[src/rtl/raisin64_pkg.sv]
// ---------------------------------------------------------------------------
// raisin64_pkg
// Shared definitions for the raisin64 execute stage: datapath widths, the
// memory-op bit positions decoded by the load/store unit, and the load/store
// unit FSM state encoding.
// ---------------------------------------------------------------------------
package raisin64_pkg;

    localparam int XLEN = 64;
    localparam int RN_W = 6;

    // Bit positions inside the 2-bit memory op field
    localparam int MEM_OP_STORE = 0;
    localparam int MEM_OP_W32   = 1;

    typedef enum logic [1:0] {
        ST_IDLE   = 2'd0,
        ST_REQ    = 2'd1,
        ST_RESULT = 2'd2
    } mem_state_t;

endpackage

[src/rtl/mem_align.sv]
// ---------------------------------------------------------------------------
// mem_align
// Combinational lane logic for the load/store unit.
//   ea_lo      in  3   low bits of the effective address
//   op         in  2   memory op (store / 32-bit flags)
//   store_data in  64  raw store register value
//   rdata      in  64  doubleword read from the data bus
//   be         out 8   byte enables for the access
//   wdata      out 64  store data placed in the correct lane(s)
//   misalign   out 1   access is not naturally aligned
//   load_data  out 64  extracted, sign-extended load value
// ---------------------------------------------------------------------------
module mem_align
    import raisin64_pkg::*;
(
    input  logic [2:0]      ea_lo,
    input  logic [1:0]      op,
    input  logic [XLEN-1:0] store_data,
    input  logic [XLEN-1:0] rdata,
    output logic [7:0]      be,
    output logic [XLEN-1:0] wdata,
    output logic            misalign,
    output logic [XLEN-1:0] load_data
);

    logic [31:0] word;

    // A 32-bit store drives the word on both halves so the memory only needs
    // the byte enables to pick the lane.
    always_comb begin
        word      = ea_lo[2] ? rdata[63:32] : rdata[31:0];
        be        = 8'hFF;
        wdata     = store_data;
        misalign  = (ea_lo != 3'b000);
        load_data = rdata;
        if (op[MEM_OP_W32]) begin
            be        = ea_lo[2] ? 8'hF0 : 8'h0F;
            wdata     = {2{store_data[31:0]}};
            misalign  = (ea_lo[1:0] != 2'b00);
            load_data = {{32{word[31]}}, word};
        end
    end

endmodule

[src/rtl/ex_memunit.sv]
// ---------------------------------------------------------------------------
// ex_memunit
// Load/store execution unit. One memory instruction at a time is issued by
// the scheduler, runs a single request/acknowledge transaction on the data
// bus, and (for loads or faults) presents its result to commit through the
// valid/stall handshake. All outputs are registered.
//   clk, rst_n                 clock, async active-low reset
//   ex_enable / ex_busy        issue handshake with the scheduler
//   op, in1, in2, imm, rd_in_rn  instruction operands
//   out, rd_out_rn, valid, misalign, stall   result handshake with commit
//   dmem_*                     data memory bus
// ---------------------------------------------------------------------------
module ex_memunit
    import raisin64_pkg::*;
(
    input  logic            clk,
    input  logic            rst_n,
    input  logic            ex_enable,
    output logic            ex_busy,
    input  logic [1:0]      op,
    input  logic [XLEN-1:0] in1,
    input  logic [XLEN-1:0] in2,
    input  logic [XLEN-1:0] imm,
    input  logic [RN_W-1:0] rd_in_rn,
    output logic [XLEN-1:0] out,
    output logic [RN_W-1:0] rd_out_rn,
    output logic            valid,
    input  logic            stall,
    output logic            misalign,
    output logic [XLEN-1:0] dmem_addr,
    output logic [XLEN-1:0] dmem_wdata,
    output logic [7:0]      dmem_be,
    output logic            dmem_we,
    output logic            dmem_addr_valid,
    input  logic [XLEN-1:0] dmem_rdata,
    input  logic            dmem_data_valid
);

    mem_state_t      state;
    logic [1:0]      op_q;
    logic [2:0]      ea_lo_q;
    logic [RN_W-1:0] rd_q;

    logic [XLEN-1:0] ea;
    logic [2:0]      align_ea_lo;
    logic [1:0]      align_op;
    logic [7:0]      align_be;
    logic [XLEN-1:0] align_wdata;
    logic            align_mis;
    logic [XLEN-1:0] align_load;

    assign ea = in1 + imm;

    // One aligner serves both phases: at issue it sees the incoming access,
    // afterwards it sees the latched lane/op so read data can be extracted.
    assign align_ea_lo = (state == ST_IDLE) ? ea[2:0] : ea_lo_q;
    assign align_op    = (state == ST_IDLE) ? op      : op_q;

    mem_align u_align (
        .ea_lo      (align_ea_lo),
        .op         (align_op),
        .store_data (in2),
        .rdata      (dmem_rdata),
        .be         (align_be),
        .wdata      (align_wdata),
        .misalign   (align_mis),
        .load_data  (align_load)
    );

    always_ff @(posedge clk or negedge rst_n) begin
        if (!rst_n) begin
            state           <= ST_IDLE;
            op_q            <= 2'b00;
            ea_lo_q         <= 3'b000;
            rd_q            <= '0;
            ex_busy         <= 1'b0;
            valid           <= 1'b0;
            misalign        <= 1'b0;
            out             <= '0;
            rd_out_rn       <= '0;
            dmem_addr       <= '0;
            dmem_wdata      <= '0;
            dmem_be         <= 8'h00;
            dmem_we         <= 1'b0;
            dmem_addr_valid <= 1'b0;
        end else begin
            case (state)
                ST_IDLE: begin
                    if (ex_enable) begin
                        ex_busy <= 1'b1;
                        op_q    <= op;
                        ea_lo_q <= ea[2:0];
                        rd_q    <= rd_in_rn;
                        if (align_mis) begin
                            // Faulting access reports the address instead of data
                            state     <= ST_RESULT;
                            valid     <= 1'b1;
                            misalign  <= 1'b1;
                            out       <= ea;
                            rd_out_rn <= '0;
                        end else begin
                            state           <= ST_REQ;
                            dmem_addr       <= {ea[XLEN-1:3], 3'b000};
                            dmem_wdata      <= align_wdata;
                            dmem_be         <= align_be;
                            dmem_we         <= op[MEM_OP_STORE];
                            dmem_addr_valid <= 1'b1;
                        end
                    end
                end
                ST_REQ: begin
                    if (dmem_data_valid) begin
                        dmem_addr_valid <= 1'b0;
                        dmem_we         <= 1'b0;
                        if (op_q[MEM_OP_STORE]) begin
                            state   <= ST_IDLE;
                            ex_busy <= 1'b0;
                        end else begin
                            state     <= ST_RESULT;
                            valid     <= 1'b1;
                            misalign  <= 1'b0;
                            out       <= align_load;
                            rd_out_rn <= rd_q;
                        end
                    end
                end
                ST_RESULT: begin
                    if (!stall) begin
                        state    <= ST_IDLE;
                        valid    <= 1'b0;
                        misalign <= 1'b0;
                        ex_busy  <= 1'b0;
                    end
                end
                default: begin
                    state   <= ST_IDLE;
                    ex_busy <= 1'b0;
                    valid   <= 1'b0;
                end
            endcase
        end
    end

endmodule

[config.mk]
export PLATFORM = ihp-sg13g2
export DESIGN_NAME = ex_memunit
export DESIGN_NICKNAME = d
export VERILOG_FILES = /design/src/rtl/raisin64_pkg.sv /design/src/rtl/mem_align.sv /design/src/rtl/ex_memunit.sv
export SDC_FILE = /design/constraint.sdc
export NUM_CORES = 1
export LEC_CHECK = 0
export ABC_AREA = 1
export BUFFER_PORTS_ARGS = -buffer_cell sg13g2_buf_2
export CORE_MARGIN = 20
export CORE_UTILIZATION = 30
export DETAILED_ROUTE_END_ITERATION = 10
export PLACE_DENSITY_LB_ADDON = 0.15
export RECOVER_POWER = 50
export SYNTH_ARGS = -nofsm -noshare
export SYNTH_HDL_FRONTEND = slang
export SYNTH_SLANG_ARGS = --single-unit
[constraint.sdc]
create_clock -name clk -period 7.7 [get_ports clk]
set_input_delay 1.54 -clock clk [delete_from_list [all_inputs] [get_ports clk]]
set_output_delay 1.54 -clock clk [all_outputs]
set_load 0.01 [all_outputs]
# == Word-level counts from Yosys, hierarchy flattened ==
# Cells that the tools add are included.
# W data, S select, Z words.
# totals
wordCells,82
ff_bits,221
# classes
mux,44
bitwise_logic,1
n_addsub,1
eq_ne,9
reduce_logical,13
# op_table
cell,n
$mux W64,6
$pmux W64 S2,1
$add A64 B64 Y64,1
$mux W32,1
$mux W6,4
$mux W1,16
$mux W8,2
$ne A2 B2 Y1 const B,7
$mux W2,6
$pmux W6 S2,1
$reduce_and A5 Y1,2
$pmux W1 S3,3
$reduce_and A4 Y1,2
$pmux W2 S3,1
$reduce_and A3 Y1,2
$reduce_and A6 Y1,1
$reduce_bool A3 Y1,2
$pmux W1 S2,2
$reduce_bool A2 Y1,2
$mux W3,1
$eq A2 B1 Y1 const B,1
$eq A2 B2 Y1 const B,1
$logic_not A2 Y1,1
$reduce_and A2 Y1,1
$not A1 Y1,1

# == Depth between registers and ports, before layout ==
# Gate-level depths: netlist of run 1.
# logic_depth
word_depth,7
mapped_depth,45

# == Hierarchy ==
# Synthesis of run 1 repeated with hierarchy kept, for this count alone.
# hier_totals
cells_unflattened,1653
hier_area_um2,24550.6
# modules_own_cells
module,n_inst,area_per_inst_um2,cells_per_inst
ex_memunit,1,22010.4,1393
mem_align,1,2540.2,260

# == Least setup slack after synthesis of run 1 ==
# OpenSTA, ideal clock, no wires.
# synth_path
path_kind,input-to-reg
startpoint,input port in1[1]
endpoint,register dmem_addr[63]
path_slack_ns,3.827
path_buffers,0
stages,43
arrival_time_ns,3.751
required_time_ns,7.578
setup_ns,0.122
cell_sequence,xnor2_1 nor2b_2 nand2_2 nand2_2 nand2_2 nand2_2 nand2_2 nand2_2 nand3_1 nand3_1 nand3_1 nand2_2 nand2_2 nand2_2 nand2_2 nand2_2 nand3_1 nand2_2 [7 not listed] nand2_2 nand2_2 nand2_2 nand2_1 nand2_2 nand2_2 nand2_2 nand2_1 nand2_2 nand2_2 nand2_2 nand2_2 nand2_2 nand2_2 nand2_1 nand2_2 and2_1 a21oi_2
# synth_between
elab_chain_cells,6
elab_cells_between_ends,7
cone_classes,add/sub (1); mux (2); bitwise (1); reduce/logical (3)
# synth_rtl
element,line,rtl
start: declaration,ex_memunit.sv:21,"input logic [XLEN-1:0] in1,"
$add A64 B64 Y64 *,ex_memunit.sv:52,assign ea = in1 + imm;
$mux W3,ex_memunit.sv:56,assign align_ea_lo = (state == ST_IDLE) ? ea[2:0] : ea_lo_q;
$reduce_bool A3 Y1 / $reduce_bool A2 Y1 (equally long branches),"mem_align.sv:34, mem_align.sv:39",
$mux W1,mem_align.sv:36,if (op[MEM_OP_W32]) begin
$not A1 Y1 (no source line),-,
$reduce_and A3 Y1 (no source line),-,
end signal: assignment,ex_memunit.sv:103,"dmem_addr <= {ea[XLEN-1:3], 3'b000};"
end: declaration,ex_memunit.sv:30,"output logic [XLEN-1:0] dmem_addr,"
# Mark *: on every way between the ends. The rest lies on a longest branch, timed or not.
# A chain may end at the register's enable or synchronous reset.

# == Worst setup path after layout of run 1 ==
# layout_path
startpoint,input port in1[1]
endpoint,register out[59]
# layout_between
elab_chain_cells,7
elab_cells_between_ends,14
cone_classes,add/sub (1); eq/ne (1); mux (9); reduce/logical (3)
# layout_rtl
element,line,rtl
$add A64 B64 Y64 *,ex_memunit.sv:52,
$mux W3,ex_memunit.sv:56,
$mux W32,mem_align.sv:31,word = ea_lo[2] ? rdata[63:32] : rdata[31:0];
$mux W64,mem_align.sv:36,
$mux W64,ex_memunit.sv:115,if (op_q[MEM_OP_STORE]) begin
$mux W64,ex_memunit.sv:112,if (dmem_data_valid) begin
$pmux W64 S2,ex_memunit.sv:87,case (state)
end signal: assignment,ex_memunit.sv:122,out <= align_load;
end: declaration,ex_memunit.sv:25,"output logic [XLEN-1:0] out,"
# Mark *: on every way between the ends. The rest lies on a longest branch, timed or not. The select of a mux whose other input is x is not followed.

==> impl_metrics.tcl, run 1 <==
set metrics [dict create \
    syn_avg_cell_area_um2 14.1 \
    cp-start-kind "input pin" \
    start_util_pct 30.8 \
    vias 12404 \
    r2r_slack_ns 4.56 \
    min_period_ns 4.11 \
    final_cell_mix "338 x buf_1, 267 x buf_2, 217 x nor2_1" \
    area.growth.synth_to_final_pct 25.0 \
    worst_path_max_delay_cell "xnor2_1" \
    cts.sinks 215 \
    synthDistinctLibCells 29 \
    drive_above_1_share_pct 17.1 \
    first_pass_iters 5 \
    critical_path.max_stage_delay_ns 0.14 \
    path_clk_slew_ns 0.02 \
    hold_buffers 0 \
    finalHoldViolCount 0 \
    metal4WireLength_um 969 \
    fill_cells 5055 \
    port_buffers 476 \
    tns_ns 0 \
    drt_iter0_drc 499 \
    reg2reg_from "state[0]$_DFFE_PN0P_" \
    layout_setup_ws_ns 3.59 \
    dieArea_mm2 0.101 \
    diodes 0 \
    setup_viol 0 \
    placed_cell_area_mm2 0.0280 \
    fmax_ghz 0.243 \
    ios 480 \
    h-tree-depth 2 \
    irDropWorstVdd_uv 2110 \
    cp_data_arrival_time_ns 4.24 \
    dp_slack_ns 3.34 \
    core_mm2 0.0756 \
    design_area_mm2 0.0291 \
    dp_hpwl_mm 64.1 \
    r2r_cells 13 \
    wl_per_cell_um 33.2 \
    antenna_found_initial 0 \
    tightest_slew_ns 0.438 \
    die_h_um 319 \
    grt_overflow 0 \
    drc 0 \
    cts_root_buffer "buf_16" \
    rsz0062_at_grt "false" \
    clock_latency_ns 0.25 \
    gp_congestion 0.614 \
    status "finished clean" \
    multiInputGateArea_mm2 0.0112 \
    finish.net_count 2478 \
    crit_start "in1[1]" \
    power_density_mw_per_mm2 175 \
    ff_latch_area_mm2 0.0105 \
    r2r-end "dmem_wdata[13]$_DFFE_PN0P_" \
    grt_start_max_net_pins 9 \
    maxSlewHeadroom_pct 82.5 \
    post-route-util_pct 38.5 \
    cts_max_path_buffers 3 \
    wirelength_mm 73.3 \
    slew_violations 0 \
    maxCapViolCount 0 \
    routedLengthmetal2_mm 36.0 \
    synth-seq-area-share_pct 45.2 \
    grt_pass1_vias 13374 \
    ys_ff_latch 215 \
    crit_path_end "out[59]$_DFFE_PN0P_" \
    cp_max_fo 3 \
    wl_metal3_mm 36.3 \
    grt_pass1_wl_mm 104 \
    path_class "in2reg" \
    yosys_warnings 1 \
    die_w_um 319 \
    drv_fanout 0 \
    cts_tree "built" \
    core.rowCount 72 \
    nWellTaps 0 \
    post_cts_resized 0 \
    holdCritPathClass "reg2reg" \
    fin_worst_skew_ns 0.00942 \
    viasPerCell 5.62 \
    cp.required_ns 7.83 \
    synthesis.area_mm2 0.0233 \
    timing.critical_path.mode_cell "nand2_2" \
    critical_path.endpoint_type "flop" \
    fin_crit_sh_pct 53.4 \
    cts_setup_buffers 0 \
    grt_usage_pct 9.14 \
    cts_inserted_buffers 32 \
    cellLeakagePower_nw 3030 \
    synth_cells 1647 \
    layout_commonest_cell "buf_1" \
    ant_nets 0 \
]
==> critical path: cells and delay by family <==
kind / cells / cell delay, ns
AO/OA/AOI/OAI: 1 / 0.05
XOR/XNOR: 2 / 0.26
buffers and inverters: 1 / 0.07
AND/OR/NAND/NOR: 39 / 2.33
==> worst min-delay path by stage <==
stage / from / endpoint / slack, ns / cells after the start
5_1_grt: out[4]$_DFFE_PN0P_ / out[4]$_DFFE_PN0P_ / 0.31 / 2
2_1_floorplan: rd_q[0]$_DFFE_PN0P_ / rd_out_rn[0]$_DFFE_PN0P_ / 0.27 / 2
3_5_place_dp: out[9]$_DFFE_PN0P_ / out[9]$_DFFE_PN0P_ / 0.28 / 2
4_1_cts: out[44]$_DFFE_PN0P_ / out[44]$_DFFE_PN0P_ / 0.29 / 2
3_3_place_gp: out[10]$_DFFE_PN0P_ / out[10]$_DFFE_PN0P_ / 0.28 / 2
6_report: out[4]$_DFFE_PN0P_ / out[4]$_DFFE_PN0P_ / 0.29 / 2
==> per-layer routing <==
metal | up-vias | share of wire (%) | GRT usage [%]
Metal1 | 6614 | - | -
Metal2 | 5653 | 49 | 20.5
Metal3 | 137 | 50 | 16.4
Metal4 | 0 | 1.3 | 0
Metal5 | - | 0 | 0
==> logic make-up (layout without fill, tap and decap cells) <==
logic type / count (synthesis) / in the layout / share of synthesized area (%)
AOI/OAI and AO/OA: 378 / 378 / 15.1
xor gates and xnor gates: 64 / 64 / 3.99
and+or+nand+nor: 664 / 664 / 23.5
buffers and inverters: 253 / 813 / 6.56
DFF: 215 / 215 / 45.2
other: 1 / 3 / 0.0312
muxes: 72 / 72 / 5.61
==> power by group <==
group	switching, mW	internal [mW]
sequential	0.191	2.26
combinational	1.05	0.619
clock	0.339	0.624
==> sequential cells by signal, indices dropped and copies added (netlist names), 2 cells and up <==
name / flops
out: 64
op_q: 2
state: 2
rd_out_rn: 6
rd_q: 6
ea_lo_q: 3
dmem_wdata: 64
dmem_addr: 61
dmem_be: 2
==> stage by stage <==
step	hold WS (ns)	cells	power [mW]
5_1_grt	0.306	2209	5.38
3_3_place_gp	0.276	2175	4.26
3_5_place_dp	0.281	2175	4.27
2_1_floorplan	0.272	1649	3.35
4_1_cts	0.292	2209	5.24
6_report	0.290	2209	5.09
==> Yosys cell counts <==
library cell,count,area [um^2]
xnor2_1,50,726
and3_1,2,25.4
a21o_1,13,165
nand2b_1,59,535
mux2_1,72,1310
nand2_2,72,784
nor3_1,14,127
o21ai_1,164,1490
inv_2,1,7.26
nor4_1,2,21.8
a221oi_1,5,72.6
and2_1,7,63.5
nand2_1,186,1350
tielo,1,7.26
xor2_1,14,203
dfrbpq_1,215,10500
nor2_1,217,1570
nor2b_1,29,263
a22oi_1,3,32.5
or2_1,7,63.5
nand2b_2,3,43.5
buf_1,77,559
nand3_1,63,572
a21oi_2,1,14.5
nand3b_1,1,12.7
a21oi_1,192,1740
buf_2,2,18.1
inv_1,173,942
nor2b_2,2,25.4
==> area by class of cell <==
class                   instances  area share, %
inverters                     174           3.26
repair buffers                605           16.8
tie cells                       3         0.0749
clock inverters                 1         0.0187
multi-input cells            1178           38.5
flip-flops and latches        215           36.2
clock buffers                  33           5.15
No activity file was read; power rests on OpenSTA's default activity.
==> run 2: changes to the inputs <==
Settings changed: ABC_AREA 1 to 0.
Clock period 7.7 ns to 3.9 ns, I/O delays scaled along.
==> impl_metrics.tcl, run 2 <==
set metrics [dict create \
    cts_max_path_buffers 3 \
    finish.net_count 2386 \
    reg2reg_from "state[1]$_DFFE_PN0P_" \
    cellLeakagePower_nw 3250 \
    diodes 0 \
    core.rowCount 74 \
    core_mm2 0.0794 \
    start_util_pct 30.5 \
    finalHoldViolCount 0 \
    synthesis.area_mm2 0.0242 \
    grt_start_max_net_pins 9 \
    grt_pass1_vias 13576 \
    die_w_um 324 \
    wirelength_mm 79.0 \
    grt_pass1_wl_mm 111 \
    h-tree-depth 2 \
    dp_hpwl_mm 68.2 \
    cts_setup_buffers 0 \
    synth_top_area_share_pct 43.1 \
    r2r-end "out[44]$_DFFE_PN0P_" \
    synthDistinctLibCells 33 \
    ys.flop_type "dfrbpq_1" \
    status "finished clean" \
    fin_worst_skew_ns 0.00852 \
    cp.required_ns 4.01 \
    cts_root_buffer "buf_16" \
    cp_data_arrival_time_ns 3.47 \
    ios 480 \
    final_cell_mix "347 x buf_1, 267 x buf_2, 234 x nand2_1" \
    setup_viol 0 \
    fill_cells 5214 \
    yosys-mux-area-fraction_pct 5.84 \
    synth_xor_area_share_pct 7.49 \
    yosys_warnings 1 \
    critical_path.endpoint_type "flop" \
    dp_slack_ns 0.243 \
    layout_commonest_cell "buf_1" \
    power_density_mw_per_mm2 326 \
    dieArea_mm2 0.105 \
    drt_iter0_drc 666 \
    syn_avg_cell_area_um2 15.1 \
    maxCapViolCount 0 \
    synth_cells 1608 \
    hold_buffers 0 \
    rsz0062_at_grt "false" \
    crit_start "in1[0]" \
    wl_metal3_mm 37.2 \
    first_pass_iters 5 \
    synth_most_common_cell "nand2_1" \
    wl_per_cell_um 37.3 \
    maxSlewHeadroom_pct 83.3 \
    r2r_cells 12 \
    port_buffers 476 \
    nWellTaps 0 \
    antenna_found_initial 0 \
    grt_usage_pct 9.50 \
    fmax_ghz 0.297 \
    vias 13040 \
    cts.sinks 213 \
    cts_inserted_buffers 32 \
    cp_max_fo 5 \
    cp-start-kind "input pin" \
    layout_setup_ws_ns 0.536 \
    drv_fanout 0 \
    drc 0 \
    tns_ns 0 \
    cts_tree "built" \
    post_cts_resized 0 \
    clock_latency_ns 0.26 \
    synth_comb_area_leader "compound AO/OA/AOI/OAI gates" \
    reg_top3 "dmem_wdata: 64 flops, out: 64 flops, dmem_addr: 61 flops" \
    grt_overflow 0 \
    metal4WireLength_mm 1.37 \
    irDropWorstVdd_uv 9440 \
    min_period_ns 3.36 \
    synth_compound_area_share_pct 19.3 \
    viasPerCell 6.16 \
    path_class "in2reg" \
    fin_crit_sh_pct 86.3 \
    area.growth.synth_to_final_pct 22.3 \
    slew_violations 0 \
    die_h_um 324 \
    r2r_slack_ns 1.69 \
    ys_ff_latch 213 \
    drive_above_1_share_pct 14.7 \
    path_clk_slew_ns 0.03 \
    synthTopCellsByCount "234 x nand2_1, 213 x dfrbpq_1, 208 x o21ai_1" \
    synth-seq-area-share_pct 43.1 \
    gp_congestion 0.624 \
    synth-simple-area-share_pct 18.7 \
    synth_top_cell_by_area "dfrbpq_1" \
    routedLengthmetal2_mm 40.5 \
    tightest_slew_ns 0.419 \
    holdCritPathClass "reg2reg" \
    synthTopCellsByArea "dfrbpq_1 43%, o21ai_1 7.8%, nand2_1 7.0%" \
    crit_path_end "out[58]$_DFFE_PN0P_" \
    ant_nets 0 \
]
==> run 2: cell count changes after synthesis, moves of 46 or more <==
| cell | delta |
|---|---|
| inv_1 | -133 |
| nor2_1 | -114 |
| a21oi_1 | -72 |
| nand2_2 | -72 |
| buf_1 | +51 |
| nand2_1 | +48 |
| and2_1 | +46 |
==> run 2: critical path: stages <==
cell and delay, ns:
buf_1 0.09, a22oi_1 0.10, o21ai_1 0.32, nand3_1 0.23
a221oi_1 0.20, buf_1 0.18, a22oi_1 0.21, and4_2 0.19
nor3_2 0.20, a221oi_1 0.15, nor3_2 0.19, a21o_1 0.15
o21ai_1 0.08, a21oi_1 0.11, xor2_1 0.11, a221oi_1 0.16
==> run 2: layer usage <==
| layer | up-vias | part of all wire [%] | global-route usage, % |
|---|---|---|---|
| Metal4 | 0 | 1.7 | 0.0844 |
| Metal1 | 6709 | - | - |
| Metal5 | - | 0 | 0 |
| Metal3 | 187 | 47 | 16.0 |
| Metal2 | 6144 | 51 | 22.5 |
==> run 2: logic make-up after synthesis <==
| logic type | Yosys count |
|---|---|
| mux | 78 |
| buf+inv | 183 |
| simple gates | 549 |
| xor+xnor | 125 |
| compound gates | 459 |
| flops | 213 |
| other cells | 1 |
==> run 2: worst min path at each step <==
stage / startpoint / end / slack [ns] / cells past startpoint
after global placement: dmem_addr[13]$_DFFE_PN0P_ / dmem_addr[13]$_DFFE_PN0P_ / 0.27 / 2
after floorplan: op_q[1]$_DFFE_PN0P_ / op_q[1]$_DFFE_PN0P_ / 0.26 / 2
after global routing: out[3]$_DFFE_PN0P_ / out[3]$_DFFE_PN0P_ / 0.29 / 2
final: dmem_addr[3]$_DFFE_PN0P_ / dmem_addr[3]$_DFFE_PN0P_ / 0.28 / 2
after detailed placement: dmem_addr[13]$_DFFE_PN0P_ / dmem_addr[13]$_DFFE_PN0P_ / 0.28 / 2
after CTS: out[26]$_DFFE_PN0P_ / out[26]$_DFFE_PN0P_ / 0.28 / 2
==> run 2: cell type report <==
class	count	area [um^2]	share of cell area, %
multi-input combinational	1211	12500	42.0
sequential	213	10400	35.2
tie	3	21.8	0.0735
inverter	40	218	0.735
clock buffer	34	1520	5.13
timing repair buffer	616	4970	16.8
==> run 2: report_power, final <==
| part | total, mW | internal (mW) | switching (mW) |
|---|---|---|---|
| registers | 4.73 | 4.35 | 0.376 |
| clock network | 1.93 | 1.25 | 0.682 |
| logic | 2.98 | 1.16 | 1.82 |
| total | 9.65 | 6.77 | 2.88 |
==> run 2: stage by stage <==
| step | cells | cell area (um^2) | util, % | hold slack (ns) | total power [mW] |
|---|---|---|---|---|---|
| 6_report | 2117 | 29600 | 37.3 | 0.277 | 9.65 |
| 3_5_place_dp | 2083 | 28500 | 35.9 | 0.275 | 7.98 |
| 3_3_place_gp | 2083 | 28500 | 35.9 | 0.272 | 7.97 |
| 4_1_cts | 2117 | 30000 | 37.8 | 0.283 | 9.93 |
| 5_1_grt | 2117 | 29600 | 37.3 | 0.292 | 10.2 |
| 2_1_floorplan | 1610 | 24200 | - | 0.260 | 6.27 |
==> run 3: changes to the inputs <==
Settings changed: ABC_CLOCK_PERIOD_IN_PS set to 2800, PLACE_DENSITY set to 0.54, PLACE_DENSITY_LB_ADDON 0.15 to not set.
Clock period 3.9 ns to 2.8 ns, I/O delays scaled along.
==> impl_metrics.tcl, run 3 (synthesis results as in run 2) <==
set metrics [dict create \
    status "finished clean" \
    cts_tree "built" \
    die_w_um 324 \
    irDropWorstVdd_uv 7070 \
    dp_hpwl_mm 70.1 \
    switching_share_pct 29.8 \
    grt_pass1_wl_mm 113 \
    slew_violations 0 \
    power_density_mw_per_mm2 442 \
    grt_pass1_vias 14029 \
    ios 480 \
    placed_cell_area_mm2 0.0296 \
    holdCritPathClass "reg2reg" \
    cp-start-kind "input pin" \
    metal4WireLength_mm 1.83 \
    min_period_ns 2.65 \
    fmax_ghz 0.377 \
    path_clk_slew_ns 0.02 \
    post-route-util_pct 38.8 \
    hold_buffers 0 \
    layout_setup_ws_ns 0.149 \
    grt_start_max_net_pins 9 \
    rsz0062_at_grt "true" \
    grt_overflow 0 \
    maxSlewHeadroom_pct 82.0 \
    fin_crit_sh_pct 94.7 \
    setup_viol 0 \
    core_mm2 0.0794 \
    path_class "in2reg" \
    power_frac_seq_pct 48.5 \
    antenna_found_initial 0 \
    cts_max_path_buffers 3 \
    diodes 0 \
    nWellTaps 0 \
    finalHoldViolCount 0 \
    cp.required_ns 2.93 \
    wl_metal3_mm 38.9 \
    clock_latency_ns 0.25 \
    cp_data_arrival_time_ns 2.78 \
    cts_inserted_buffers 32 \
    wirelength_mm 80.7 \
    die_h_um 324 \
    worst_path_max_delay_cell "nor4_2" \
    drive_above_1_share_pct 15.6 \
    p_sw_mw 4.05 \
    drc 0 \
    port_buffers 476 \
    cts_root_buffer "buf_16" \
    dieArea_mm2 0.105 \
    hold_slack_ns 0.277 \
    cts.sinks 213 \
    cp_max_fo 4 \
    grt_usage_pct 9.64 \
    multiInputGateArea_mm2 0.0125 \
    finish.net_count 2522 \
    dp_slack_ns -0.241 \
    fill_cells 5180 \
    routedLengthmetal2_mm 40.0 \
    layoutNonFillerInstCount 2253 \
    p_comb_share_pct 31.8 \
    tightest_slew_ns 0.451 \
    layout_commonest_cell "buf_1" \
    critical_path.max_stage_delay_ns 0.19 \
    reg_top3 "dmem_wdata: 64 flops, out: 64 flops, dmem_addr: 61 flops" \
    start_util_pct 30.5 \
    tns_ns 0 \
    gp_congestion 0.634 \
    p_total_mw 13.6 \
    cp_cell_sequence "buf_2 -> xnor2_1 -> nor4_2 -> nand4_1 -> buf_4 -> nor4_1 -> a22oi_1 -> and4_2 -> nor3_2 -> buf_2 -> a221oi_1 -> nor3_2 -> buf_1 -> o21ai_1 -> xor2_1 -> a221oi_1 -> a21o_1" \
    dp.cells 2216 \
    first_pass_iters 5 \
    core.rowCount 74 \
    maxCapViolCount 0 \
    ant_nets 0 \
    critical_path.endpoint_type "flop" \
    vias 13538 \
    viasPerCell 6.01 \
    fin_worst_skew_ns 0.00739 \
    wl_per_cell_um 35.8 \
    design_area_mm2 0.0308 \
    drv_fanout 0 \
    final_cell_mix "444 x buf_1, 297 x buf_2, 234 x nand2_1" \
    intPower_mw 9.54 \
    drt_iter0_drc 634 \
    cellLeakagePower_nw 3190 \
    h-tree-depth 2 \
    clkPwrFrac_pct 19.8 \
    area.growth.synth_to_final_pct 27.0 \
    ff_latch_area_mm2 0.0104 \
]
run 3: layout make-up:
| class | instances | area share [%] |
|---|---|---|
| tie cells | 3 | 0.0708 |
| repair buffers | 752 | 19.8 |
| flip-flops and latches | 213 | 33.9 |
| clock buffers | 34 | 4.94 |
| multi-input cells | 1211 | 40.5 |
| inverters | 40 | 0.708 |
run 3: worst max-delay path, delay by kind of cell:
family	cells	cell delay (ns)
simple gates	6	0.88
xor+xnor	2	0.26
compound gates	5	0.65
buf+inv	4	0.43
run 3: what timing repair did:
item	CTS	global route
endpoints found under the hold margin	0	0
setup buffers	0	3
endpoints found under the setup margin	0	26
gates resized for setup	0	1
run 3: power by group through the flow:
| stage | clock network, mW | registers [mW] | logic (mW) |
|---|---|---|---|
| 2_1_floorplan | 0 | 6.73 | 2.01 |
| 3_3_place_gp | 0 | 6.61 | 4.59 |
| 3_5_place_dp | 0 | 6.63 | 4.61 |
| 4_1_cts | 2.72 | 6.62 | 4.63 |
| 5_1_grt | 2.84 | 6.69 | 4.76 |
| 6_report | 2.69 | 6.59 | 4.32 |
run 3: metal layers:
metal	share of wire (%)	track usage (%)
Metal5	0	0
Metal2	50	22.0
Metal4	2.3	0.298
Metal3	48	16.8
run 3: final timing paths:
path	start	end	slack, ns	cells past startpoint
max	in1[25]	out[57]$_DFFE_PN0P_	0.15	17
min	dmem_addr[5]$_DFFE_PN0P_	dmem_addr[5]$_DFFE_PN0P_	0.28	2
max reg2reg	state[1]$_DFFE_PN0P_	out[17]$_DFFE_PN0P_	0.92	10
min reg2reg	dmem_addr[5]$_DFFE_PN0P_	dmem_addr[5]$_DFFE_PN0P_	0.28	2
max in group asynchronous	rst_n	dmem_addr[63]$_DFFE_PN0P_	1.11	5
min in group asynchronous	rst_n	dmem_wdata[44]$_DFFE_PN0P_	0.69	1
